### src/rtl/imm_decode_stage.sv
// imm_decode_stage: single-register RISC-V immediate decode stage.
// Captures an instruction on a valid/ready handshake, decodes its format and
// sign-extended immediate, forms the pc-relative target for branches, JAL and
// AUIPC, and counts accepted instructions. One output register gives full
// throughput: a held result drains and is replaced in the same cycle.
// Optional build macro IMM_DECODE_ILLEGAL_EN enables the out_illegal flag for
// unknown opcodes and R-format words with an unsupported funct7; without it
// out_illegal is tied low.

module imm_decode_stage #(
    parameter int XLEN  = 32,
    parameter int CNT_W = 16
) (
    input  logic             clk,
    input  logic             rst,
    input  logic             in_valid,
    output logic             in_ready,
    input  logic [31:0]      in_instr,
    input  logic [XLEN-1:0]  in_pc,
    output logic             out_valid,
    input  logic             out_ready,
    output logic [XLEN-1:0]  out_imm,
    output logic [2:0]       out_fmt,
    output logic [XLEN-1:0]  out_target,
    output logic             out_illegal,
    output logic [CNT_W-1:0] acc_count
);

    localparam logic [2:0] FMT_R    = 3'd0;
    localparam logic [2:0] FMT_I    = 3'd1;
    localparam logic [2:0] FMT_S    = 3'd2;
    localparam logic [2:0] FMT_B    = 3'd3;
    localparam logic [2:0] FMT_U    = 3'd4;
    localparam logic [2:0] FMT_J    = 3'd5;
    localparam logic [2:0] FMT_NONE = 3'd7;

    localparam logic [6:0] OP_LOAD   = 7'b0000011;
    localparam logic [6:0] OP_IMM    = 7'b0010011;
    localparam logic [6:0] OP_JALR   = 7'b1100111;
    localparam logic [6:0] OP_SYSTEM = 7'b1110011;
    localparam logic [6:0] OP_STORE  = 7'b0100011;
    localparam logic [6:0] OP_BRANCH = 7'b1100011;
    localparam logic [6:0] OP_LUI    = 7'b0110111;
    localparam logic [6:0] OP_AUIPC  = 7'b0010111;
    localparam logic [6:0] OP_JAL    = 7'b1101111;
    localparam logic [6:0] OP_REG    = 7'b0110011;

    logic [6:0]      opcode;
    logic [2:0]      funct3;
    logic [2:0]      dec_fmt;
    logic [31:0]     imm32;
    logic            dec_rel;
    logic            dec_illegal;
    logic [XLEN-1:0] dec_imm;
    logic [XLEN-1:0] dec_target;
    logic            accept;

    assign opcode = in_instr[6:0];
    assign funct3 = in_instr[14:12];

    // Decode format and a 32-bit immediate; every format fits in 32 bits
    // before the final sign extension to XLEN.
    always_comb begin
        dec_fmt     = FMT_NONE;
        imm32       = '0;
        dec_rel     = 1'b0;
        dec_illegal = 1'b0;
        case (opcode)
            OP_LOAD, OP_JALR, OP_SYSTEM: begin
                dec_fmt = FMT_I;
                imm32   = {{20{in_instr[31]}}, in_instr[31:20]};
            end
            OP_IMM: begin
                dec_fmt = FMT_I;
                // Shifts carry an unsigned shamt, whose width follows XLEN.
                if (funct3 == 3'b001 || funct3 == 3'b101) begin
                    if (XLEN == 64)
                        imm32 = {26'b0, in_instr[25:20]};
                    else
                        imm32 = {27'b0, in_instr[24:20]};
                end else begin
                    imm32 = {{20{in_instr[31]}}, in_instr[31:20]};
                end
            end
            OP_STORE: begin
                dec_fmt = FMT_S;
                imm32   = {{20{in_instr[31]}}, in_instr[31:25], in_instr[11:7]};
            end
            OP_BRANCH: begin
                dec_fmt = FMT_B;
                dec_rel = 1'b1;
                imm32   = {{20{in_instr[31]}}, in_instr[7], in_instr[30:25],
                           in_instr[11:8], 1'b0};
            end
            OP_LUI: begin
                dec_fmt = FMT_U;
                imm32   = {in_instr[31:12], 12'b0};
            end
            OP_AUIPC: begin
                dec_fmt = FMT_U;
                dec_rel = 1'b1;
                imm32   = {in_instr[31:12], 12'b0};
            end
            OP_JAL: begin
                dec_fmt = FMT_J;
                dec_rel = 1'b1;
                imm32   = {{12{in_instr[31]}}, in_instr[19:12], in_instr[20],
                           in_instr[30:21], 1'b0};
            end
            OP_REG: begin
                dec_fmt = FMT_R;
            end
            default: begin
                dec_fmt = FMT_NONE;
            end
        endcase
`ifdef IMM_DECODE_ILLEGAL_EN
        if (dec_fmt == FMT_NONE)
            dec_illegal = 1'b1;
        else if (opcode == OP_REG && in_instr[31:25] != 7'b0000000 &&
                 in_instr[31:25] != 7'b0100000)
            dec_illegal = 1'b1;
`else
        dec_illegal = 1'b0;
`endif
    end

    assign dec_imm    = XLEN'($signed(imm32));
    assign dec_target = dec_rel ? (in_pc + dec_imm) : '0;

    assign in_ready = !out_valid || out_ready;
    assign accept   = in_valid && in_ready;

    // Output register: load on accept, otherwise drop valid once drained.
    always_ff @(posedge clk) begin
        if (rst) begin
            out_valid   <= 1'b0;
            out_imm     <= '0;
            out_fmt     <= FMT_NONE;
            out_target  <= '0;
            out_illegal <= 1'b0;
            acc_count   <= '0;
        end else begin
            if (accept) begin
                out_valid   <= 1'b1;
                out_imm     <= dec_imm;
                out_fmt     <= dec_fmt;
                out_target  <= dec_target;
                out_illegal <= dec_illegal;
                acc_count   <= acc_count + CNT_W'(1);
            end else if (out_valid && out_ready) begin
                out_valid <= 1'b0;
            end
        end
    end

endmodule

### config.mk
export PLATFORM = ihp-sg13g2
export DESIGN_NAME = imm_decode_stage
export DESIGN_NICKNAME = d
export VERILOG_FILES = /design/src/rtl/imm_decode_stage.sv
export SDC_FILE = /design/constraint.sdc
export NUM_CORES = 1
export LEC_CHECK = 0
export BUFFER_PORTS_ARGS = -buffer_cell sg13g2_buf_2
export CAP_MARGIN = 20
export CELL_PAD_IN_SITES_DETAIL_PLACEMENT = 1
export CELL_PAD_IN_SITES_GLOBAL_PLACEMENT = 1
export CORE_MARGIN = 22
export CORE_UTILIZATION = 30
export CTS_CLUSTER_SIZE = 8
export DETAILED_ROUTE_END_ITERATION = 8
export GPL_TIMING_DRIVEN = 0
export PLACE_DENSITY = 0.68
export SLEW_MARGIN = 25
export SYNTH_ARGS = -nofsm -noshare
export SYNTH_HDL_FRONTEND = slang
export SYNTH_SLANG_ARGS = --single-unit
### constraint.sdc
create_clock -name clk -period 2.7 [get_ports clk]
set_input_delay 0.27 -clock clk [delete_from_list [all_inputs] [get_ports clk]]
set_output_delay 0.27 -clock clk [all_outputs]
set_load 0.02 [all_outputs]
==> results.sh, run 1 <==
export IMPL_outcome="finished with violations"
export IMPL_violations="fanout limit"
export IMPL_place_congestion=0.533
export IMPL_post_place_ws_ns=-0.744
export IMPL_internal_power_mw=2.79
export IMPL_ff2ff_setup_slack_ns=0.43
export IMPL_cpMostUsedCell="buf_2"
export IMPL_wl_metal4_um=923
export IMPL_core_um2=42100
export IMPL_tightestPinTransition_ns=0.428
export IMPL_grt_pass1_wl_um=61800
export IMPL_rows=54
export IMPL_busiest_layer="Metal2"
export IMPL_die_area_um2=62800
export IMPL_netlist_instances=973
export IMPL_port_buffers=133
export IMPL_sequentialPowerShare_pct=48.3
export IMPL_cts_tree="built"
export IMPL_path_class="primary input to flop"
export IMPL_tapCellCount=0
export IMPL_hold_end="out_valid"
export IMPL_io_pins=154
export IMPL_ys_ff_latch=84
export IMPL_reg2regPathDepth=14
export IMPL_peakVddDrop_uv=23700
export IMPL_worstHoldStart="in_valid"
export IMPL_hold_buffers=0
export IMPL_area_growth_pct=27.4
export IMPL_drv_fanout=1
export IMPL_end_kind="flop"
export IMPL_gr_total_overflow=0
export IMPL_cts_sinks=84
export IMPL_initial_core_util_pct=30.4
export IMPL_hp_class="primary input to flop"
export IMPL_swShare_pct=21.6
export IMPL_ant_nets=0
export IMPL_metal2_length_um=22300
export IMPL_hold_violations=0
export IMPL_p_leak_nw=1570
export IMPL_use_metal2_pct=21.6
export IMPL_comb_power_share_pct=13.4
export IMPL_max_stage_delay_ns=0.25
export IMPL_cts_buffer_depth=2
export IMPL_maxSlewHeadroom_pct=82.9
export IMPL_grtUsagemetal4_pct=0.0847
export IMPL_grtUsageTotal_pct=8.90
export IMPL_fillerInstances=3175
export IMPL_grt_use_metal3_pct=14.6
export IMPL_crit_chain="buf_2 > buf_2 > buf_2 > and3_1 > a221oi_1 > buf_2 > nor2_1 > a22oi_1 > buf_2 > a221oi_1 > a221oi_1 > buf_2 > buf_1 > o21ai_1 > buf_2 > a221oi_1 > or3_1 > a21oi_1 > nor3_1 > mux2_1 > nand2_1"
export IMPL_fin_area_um2=16300
export IMPL_cts_max_level=4
export IMPL_final_common_cell="buf_2"
export IMPL_p_sw_uw=769
export IMPL_die_w_um=251
export IMPL_skew_ns=0.0159
export IMPL_cp_data_required_time_ns=2.88
export IMPL_setup_ws_ns=0.125
export IMPL_drt_total_wl_um=42700
export IMPL_crit_family="compound AO/OA/AOI/OAI gates"
export IMPL_rsz0062_at_grt="yes"
export IMPL_antenna_found_initial=0
export IMPL_wl_per_cell_um=32.7
export IMPL_drtIter0Drc=480
export IMPL_yosys_warnings=1
export IMPL_powerDensity_nw_per_um2=218
export IMPL_maxClockFrequency_mhz=388
export IMPL_worstReg2RegEnd="acc_count[15]"
export IMPL_slowest_stage="a221oi_1"
export IMPL_period_minus_slack_ns=2.58
export IMPL_min_path_cells=3
export IMPL_drtPass1Iterations=5
export IMPL_viasPerCell=6.06
export IMPL_crit_path_start_kind="primary input"
export IMPL_placed_area_um2=15000
export IMPL_ys_types=43
export IMPL_multi_input_area_um2=7560
export IMPL_grt_pass1_vias=8258
export IMPL_clk_pin_slew_ns=0.03
export IMPL_clock_root_buffer="buf_8"
export IMPL_final_cell_mix="167 x buf_2, 126 x nor2_1, 117 x buf_1"
export IMPL_cap_violations=0
export IMPL_path_max_fanout=8
export IMPL_post_route_period_util_pct=95.4
export IMPL_dr_wl_metal3_um=19500
export IMPL_setup_violations=0
export IMPL_die_h_um=251
export IMPL_final_setup_tns_ns=0
export IMPL_drive_gt1_share_pct=19.5
export IMPL_avgSynthCellArea_um2=13.2
export IMPL_grt_max_degree=17
export IMPL_synth_ff_type="dfrbpq_1"
export IMPL_diodes=0
export IMPL_cts_buffers=17
export IMPL_r2r_start="out_valid"
export IMPL_critPathArrivalTime_ns=2.76
export IMPL_power_total_mw=3.56
export IMPL_synth_area_um2=12800
export IMPL_clk_latency_ns=0.30
export IMPL_final_seq_area_um2=4120
export IMPL_slew_violations=0
export IMPL_drcViolationCount=0
export IMPL_dp_hpwl_um=35100
export IMPL_pwr_share_clk_pct=38.3
export IMPL_layout_nets=1363
export IMPL_crit_buf_inv=8
export IMPL_vias=7903
export IMPL_ys_seq_area_share_pct=32.2
==> worst max path at each step <==
| stage | from | end | slack, ns | depth (start not counted) |
|---|---|---|---|---|
| final | in_instr[5] | out_target[26] | 0.12 | 21 |
| after global routing | in_instr[5] | out_target[29] | -0.006 | 21 |
| after CTS | in_instr[3] | out_target[31] | -0.02 | 25 |
| after detailed placement | in_instr[3] | out_target[31] | -0.74 | 21 |
| after global placement | in_instr[5] | out_target[22] | -0.25 | 17 |
| after floorplan | in_instr[2] | out_target[31] | 0.42 | 17 |
==> power by group through the flow <==
stage	logic (mW)	registers, mW	clock network (mW)
final	0.475	1.72	1.36
after global routing	0.521	1.72	1.45
after CTS	0.456	1.72	1.40
after detailed placement	0.448	1.73	0
after global placement	0.423	1.73	0
after floorplan	0.261	1.75	0
==> registers in the layout (all words and copies together) (netlist names) <==
signal      flops
out_target     32
out_imm        32
out_valid       1
out_fmt         3
acc_count      16
==> synthesized netlist by cell type, drive strengths merged, types with 14 or more instances <==
library cell,n,area [um2]
dfrbpq,84,4120
xor2,19,276
nor2b,15,151
and2,25,227
xnor2,39,566
nand2,86,628
a21o,18,229
inv,45,247
nor4,27,327
or2,19,176
a22oi,34,369
buf,91,974
o21ai,67,608
nor3,59,543
nand2b,14,127
a221oi,34,494
nor2,132,976
nand3,35,318
a21oi,73,706
==> metrics by stage <==
stage / hold WS [ns] / utilization, % / cells
6_report: 0.153 / 38.7 / 1305
2_1_floorplan: 0.321 / - / 1056
3_3_place_gp: 0.273 / 34.7 / 1189
5_1_grt: 0.104 / 38.7 / 1305
4_1_cts: 0.126 / 37.9 / 1283
3_5_place_dp: 0.277 / 35.5 / 1239
==> metal layers <==
metal | vias to the layer above | part of all wire (%)
Metal2 | 3738 | 52
Metal1 | 4002 | -
Metal3 | 161 | 46
Metal5 | - | 0.028
Metal4 | 2 | 2.2
==> cell families (layout without fill, tap and decap cells) <==
group                     count (synthesis)  in the layout  synth area share, %
and+or+nand+nor                         463            463                 32.2
AOI/OAI and AO/OA                       226            226                 18.8
buffers and inverters                   136            385                 9.54
DFF                                      84             84                 32.2
xor gates and xnor gates                 58             58                 6.58
muxes                                     4              4                0.581
other                                     2             85                0.113
==> final cells by class <==
class | instances | area share (%)
timing repair buffer | 222 | 12.3
buffer | 89 | 5.85
clock inverter | 12 | 0.401
multi-input combinational | 751 | 46.3
clock buffer | 17 | 4.60
inverter | 45 | 1.51
sequential | 84 | 25.2
tie | 85 | 3.78
==> repair_timing <==
item	CTS	global route
endpoints found under the setup margin	16	19
setup buffers	15	25
resized for setup	10	36
pin swaps	10	25
==> worst reg2reg max path, stage delays in order, from the launching register on <==
cell and delay (ns):
dfrbpq_1 0.18, nand2b_1 0.09, and2_1 0.11, buf_1 0.16, and4_1 0.23, and2_1 0.12, and2_1 0.13, and3_1 0.19
nand3_1 0.15, nor2_1 0.16, nand3_1 0.18, nor2_1 0.16, nand3_1 0.13, xor2_1 0.12, nor2_1 0.05
(Power assumes the default switching activity.)
==> inputs of run 2 (changes only) <==
BUFFER_PORTS_ARGS = unset   (was -buffer_cell sg13g2_buf_2)
DONT_BUFFER_PORTS = 1   (was unset)
PLACE_DENSITY = 0.62   (was 0.68)
==> results.sh, run 2 (synthesis results as in run 1) <==
export IMPL_die_area_um2=62800
export IMPL_violations="fanout limit"
export IMPL_outcome="finished with violations"
export IMPL_die_h_um=251
export IMPL_setup_violations=0
export IMPL_post_place_ws_ns=-0.663
export IMPL_critPathArrivalTime_ns=2.76
export IMPL_io_pins=154
export IMPL_ant_nets=0
export IMPL_initial_core_util_pct=30.4
export IMPL_place_congestion=0.519
export IMPL_grt_pass1_wl_um=60000
export IMPL_pwr_share_clk_pct=39.2
export IMPL_rows=54
export IMPL_layout_nets=1218
export IMPL_cap_violations=0
export IMPL_setup_ws_ns=0.109
export IMPL_path_class="primary input to flop"
export IMPL_crit_family="compound AO/OA/AOI/OAI gates"
export IMPL_slowest_stage="a221oi_1"
export IMPL_area_growth_pct=16.7
export IMPL_clock_root_buffer="buf_8"
export IMPL_slew_violations=0
export IMPL_clk_latency_ns=0.31
export IMPL_die_w_um=251
export IMPL_crit_path_start_kind="primary input"
export IMPL_busiest_layer="Metal2"
export IMPL_use_metal2_pct=21.1
export IMPL_swShare_pct=21.4
export IMPL_max_stage_delay_ns=0.26
export IMPL_grtUsageTotal_pct=8.82
export IMPL_cts_buffers=17
export IMPL_cts_tree="built"
export IMPL_vias=7344
export IMPL_gr_total_overflow=0
export IMPL_final_cell_mix="127 x nor2_1, 112 x buf_1, 85 x nand2_1"
export IMPL_drtIter0Drc=492
export IMPL_drtPass1Iterations=4
export IMPL_grtUsagemetal4_pct=0
export IMPL_reg_top3="out_imm x32, out_target x32, acc_count x16"
export IMPL_fin_util_pct=35.5
export IMPL_period_minus_slack_ns=2.59
export IMPL_core_um2=42100
export IMPL_p_sw_uw=748
export IMPL_grt_pass1_vias=7718
export IMPL_cts_sinks=84
export IMPL_hold_buffers=0
export IMPL_grt_max_degree=17
export IMPL_p_leak_nw=1650
export IMPL_drive_gt1_share_pct=9.31
export IMPL_hp_class="primary input to flop"
export IMPL_post_route_period_util_pct=96.0
export IMPL_internal_power_mw=2.75
export IMPL_grt_use_metal3_pct=14.8
export IMPL_hold_violations=0
export IMPL_placed_area_um2=13800
export IMPL_fillerInstances=3170
export IMPL_cts_max_level=4
export IMPL_crit_buf_inv=4
export IMPL_path_max_fanout=8
export IMPL_peakVddDrop_uv=4980
export IMPL_cp_data_required_time_ns=2.87
export IMPL_port_buffers=0
export IMPL_tightestPinTransition_ns=0.392
export IMPL_powerDensity_nw_per_um2=234
export IMPL_tapCellCount=0
export IMPL_cpMostUsedCell="a221oi_1"
export IMPL_viasPerCell=6.33
export IMPL_diodes=0
export IMPL_wl_per_cell_um=35.9
export IMPL_maxClockFrequency_mhz=386
export IMPL_maxSlewHeadroom_pct=84.4
export IMPL_dp_hpwl_um=34600
export IMPL_drt_total_wl_um=41700
export IMPL_skew_ns=0.0181
export IMPL_fin_area_um2=14900
export IMPL_cts_buffer_depth=2
export IMPL_crit_chain="buf_2 > buf_2 > nor2b_2 > and4_1 > a221oi_1 > nand2b_1 > a221oi_1 > a221oi_1 > o21ai_1 > nand2_1 > a221oi_1 > buf_2 > buf_1 > a21oi_1 > a21oi_1 > mux2_1 > o21ai_1"
export IMPL_sequentialPowerShare_pct=49.7
export IMPL_comb_power_share_pct=11.2
export IMPL_drv_fanout=1
export IMPL_end_kind="flop"
export IMPL_final_common_cell="nor2_1"
export IMPL_clk_pin_slew_ns=0.03
export IMPL_antenna_found_initial=0
export IMPL_drcViolationCount=0
[run 2: cell count changes in the layout (fill, tap and decap cells not counted), moves of 2 or more]
| cell | before | now |
|---|---|---|
| buf_1 | 117 | 112 |
| buf_8 | 16 | 14 |
| nand2_1 | 83 | 85 |
| a21oi_2 | 11 | 8 |
| buf_2 | 167 | 28 |
| a21oi_1 | 62 | 65 |
| nand2_2 | 3 | 1 |
[run 2: area by class of cell]
cell class              instances  area (um2)  share of cell area (%)
plain buffers                  90         969                    6.49
clock buffers                  17         749                    5.02
clock inverters                12        65.3                   0.437
inverters                      45         247                    1.65
multi-input cells             751        7520                    50.3
flip-flops and latches         84        4120                    27.5
tie cells                      85         617                    4.13
repair buffers                 76         655                    4.38
[run 2: final timing paths]
| path | from | end | slack [ns] | depth (start not counted) |
|---|---|---|---|---|
| worst max-delay path | in_instr[5] | out_target[11] | 0.11 | 17 |
| worst min-delay path | in_valid | out_valid | 0.07 | 2 |
| worst max register to register | out_valid | acc_count[15] | 0.23 | 14 |
| worst min register to register | out_target[19] | out_target[19] | 0.35 | 2 |
[run 2: what timing repair did]
action                     CTS  global route
setup endpoints to repair   16            16
setup buffers                9            17
pin swaps                    5            19
resized for setup            8            25
[run 2: worst register-to-register path, stage delays in order, from the launching register on]
cell and delay, ns:
dfrbpq_1 0.23, nand2b_1 0.17, and2_1 0.13, buf_1 0.18
and4_1 0.23, and2_1 0.12, and2_1 0.12, and3_1 0.18
nand3_1 0.14, nor2_1 0.17, nand3_1 0.19, nor2_1 0.17
nand3_1 0.13, xor2_1 0.12, nor2_1 0.06
[run 2: power by group through the flow]
stage / Sequential [mW] / Combinational, mW / Clock, mW
6_report: 1.74 / 0.391 / 1.37
3_5_place_dp: 1.76 / 0.373 / 0
3_3_place_gp: 1.76 / 0.349 / 0
2_1_floorplan: 1.75 / 0.261 / 0
5_1_grt: 1.74 / 0.435 / 1.46
4_1_cts: 1.74 / 0.379 / 1.40
[run 2: through the flow]
step                hold slack (ns)  TNS (ns)  total power, mW  instances
floorplan                     0.321         0             2.01       1056
global placement              0.348     -1.53             2.11       1056
detailed placement            0.351     -8.90             2.13       1106
CTS                          0.0397         0             3.52       1144
global route                 0.0336    -0.133             3.64       1160
finish                       0.0665         0             3.50       1160
[run 2: metal layers]
| layer | vias to the layer above | share of wire [%] | wire length [um] |
|---|---|---|---|
| Metal1 | 3729 | - | - |
| Metal2 | 3471 | 51 | 21100 |
| Metal3 | 144 | 47 | 19600 |
| Metal4 | 0 | 2.4 | 992 |
| Metal5 | - | 0 | 0 |
==> inputs of run 3 (changes only) <==
CORE_MARGIN = unset   (was 22)
REMOVE_ABC_BUFFERS = 1   (was unset)
==> results.sh, run 3 (synthesis results as in run 1) <==
export IMPL_post_place_ws_ns=-0.693
export IMPL_cts_buffer_depth=2
export IMPL_clk_pin_slew_ns=0.03
export IMPL_initial_core_util_pct=30.4
export IMPL_comb_power_share_pct=8.7
export IMPL_drive_gt1_share_pct=7.38
export IMPL_cp_data_required_time_ns=2.87
export IMPL_drcViolationCount=0
export IMPL_final_cell_count_no_fill=1070
export IMPL_maxSlewHeadroom_pct=79.6
export IMPL_clk_latency_ns=0.30
export IMPL_tapCellCount=0
export IMPL_rsz0062_at_grt="yes"
export IMPL_diodes=0
export IMPL_metal2_length_um=19500
export IMPL_fin_util_pct=33.1
export IMPL_cts_tree="built"
export IMPL_drt_total_wl_um=37600
export IMPL_port_buffers=0
export IMPL_io_pins=154
export IMPL_final_cell_mix="123 x nor2_1, 85 x nand2_1, 84 x dfrbpq_1, 84 x tiehi, 67 x o21ai_1"
export IMPL_placed_area_um2=12800
export IMPL_pwr_share_clk_pct=40.4
export IMPL_end_kind="flop"
export IMPL_vias=7056
export IMPL_grt_max_degree=74
export IMPL_maxClockFrequency_mhz=398
export IMPL_violations="fanout limit"
export IMPL_cap_violations=0
export IMPL_wl_metal4_um=929
export IMPL_routed_top_layer="Metal4"
export IMPL_wl_per_cell_um=35.1
export IMPL_cts_buffers=17
export IMPL_critPathArrivalTime_ns=2.68
export IMPL_slew_violations=0
export IMPL_swShare_pct=20.3
export IMPL_place_congestion=0.493
export IMPL_ff2ff_setup_slack_ns=0.27
export IMPL_internal_power_mw=2.71
export IMPL_viasPerCell=6.59
export IMPL_outcome="finished with violations"
export IMPL_peakVddDrop_uv=4540
export IMPL_post_route_period_util_pct=93.0
export IMPL_cts_max_level=4
export IMPL_clock_root_buffer="buf_8"
export IMPL_cts_sinks=84
export IMPL_drtPass1Iterations=4
export IMPL_rows=54
export IMPL_gr_total_overflow=0
export IMPL_grtUsageTotal_pct=8.45
export IMPL_antenna_found_initial=0
export IMPL_fillerInstances=3164
export IMPL_multi_input_area_um2=7490
export IMPL_core_um2=42000
export IMPL_grt_pass1_vias=7197
export IMPL_skew_ns=0.00328
export IMPL_drv_fanout=1
export IMPL_die_h_um=242
export IMPL_die_area_um2=58300
export IMPL_die_w_um=242
export IMPL_reg_top3="out_imm x32, out_target x32, acc_count x16"
export IMPL_dr_wl_metal3_um=17100
export IMPL_crit_path_start_kind="primary input"
export IMPL_period_minus_slack_ns=2.51
export IMPL_area_growth_pct=8.58
export IMPL_final_common_cell="nor2_1"
export IMPL_setup_ws_ns=0.189
export IMPL_ant_nets=0
export IMPL_hold_violations=0
export IMPL_grt_pass1_wl_um=55000
export IMPL_path_max_fanout=8
export IMPL_layout_nets=1128
export IMPL_sequentialPowerShare_pct=51.0
export IMPL_dp_hpwl_um=29500
export IMPL_path_class="primary input to flop"
export IMPL_final_seq_area_um2=4120
export IMPL_dp_cells=1014
export IMPL_setup_violations=0
export IMPL_hp_class="primary input to flop"
export IMPL_drtIter0Drc=386
export IMPL_powerDensity_nw_per_um2=245
export IMPL_p_sw_uw=691
export IMPL_timing_hold_ws_ns=0.0363
export IMPL_fin_area_um2=13900
export IMPL_tightestPinTransition_ns=0.512
export IMPL_p_leak_nw=1710
-- run 3: cell types whose count changed in the layout (fill, tap and decap cells not counted), moves of 3 or more --
cell and delta:
nor4_1 +3, nor3_1 +3, nor2_2 +4, buf_4 -8
buf_8 -13, nor3_2 -3, buf_1 -60, nor4_2 -3
buf_2 -7, nor2_1 -4
-- run 3: power by group through the flow --
stage	logic, mW	registers (mW)	clock network [mW]
finish	0.295	1.74	1.38
CTS	0.286	1.74	1.41
floorplan	0.202	1.75	0
global placement	0.264	1.75	0
detailed placement	0.279	1.75	0
global route	0.331	1.74	1.46
-- run 3: worst paths after layout --
check                start              to  depth (start not counted)
max            in_instr[0]  out_target[29]                         18
min                    rst  out_target[14]                          1
max reg2reg      out_valid   acc_count[15]                         15
min reg2reg  out_target[1]   out_target[1]                          2
-- run 3: cell type report --
type                       instances  share of cell area, %
inverter                          45                   1.78
clock buffer                      17                   5.39
timing repair buffer              76                   4.40
tie                               85                   4.44
clock inverter                    12                  0.470
multi-input combinational        751                   53.9
sequential                        84                   29.6
-- run 3: metal layers --
layer	GRT usage, %	vias up
Metal3	14.0	143
Metal1	-	3547
Metal4	0.0826	0
Metal2	20.4	3366
Metal5	0	-
-- run 3: metrics by stage --
step                power, mW  setup TNS (ns)
finish                   3.41               0
global route             3.53         -0.0355
CTS                      3.43        -0.00311
detailed placement       2.03           -9.63
global placement         2.02          -63.54
floorplan                1.95           -3.08
-- run 3: timing repair --
action	CTS	global route
pin swaps	4	14
setup buffers	9	20
hold buffers	0	0
endpoints found under the setup margin	19	18
gates resized for setup	10	16
hold endpoints to repair	0	0
-- run 3: worst max-delay path, stage by stage --
cell,delay (ns)
nand2_1,0.03
buf_1,0.16
buf_2,0.18
nor2_2,0.10
a221oi_1,0.23
xor2_1,0.14
buf_1,0.16
nor3_1,0.18
nand2b_1,0.09
nor4_1,0.16
o21ai_1,0.12
buf_2,0.14
buf_2,0.13
a21o_1,0.12
a21oi_1,0.15
a21oi_2,0.12
xnor2_1,0.11
o21ai_1,0.08
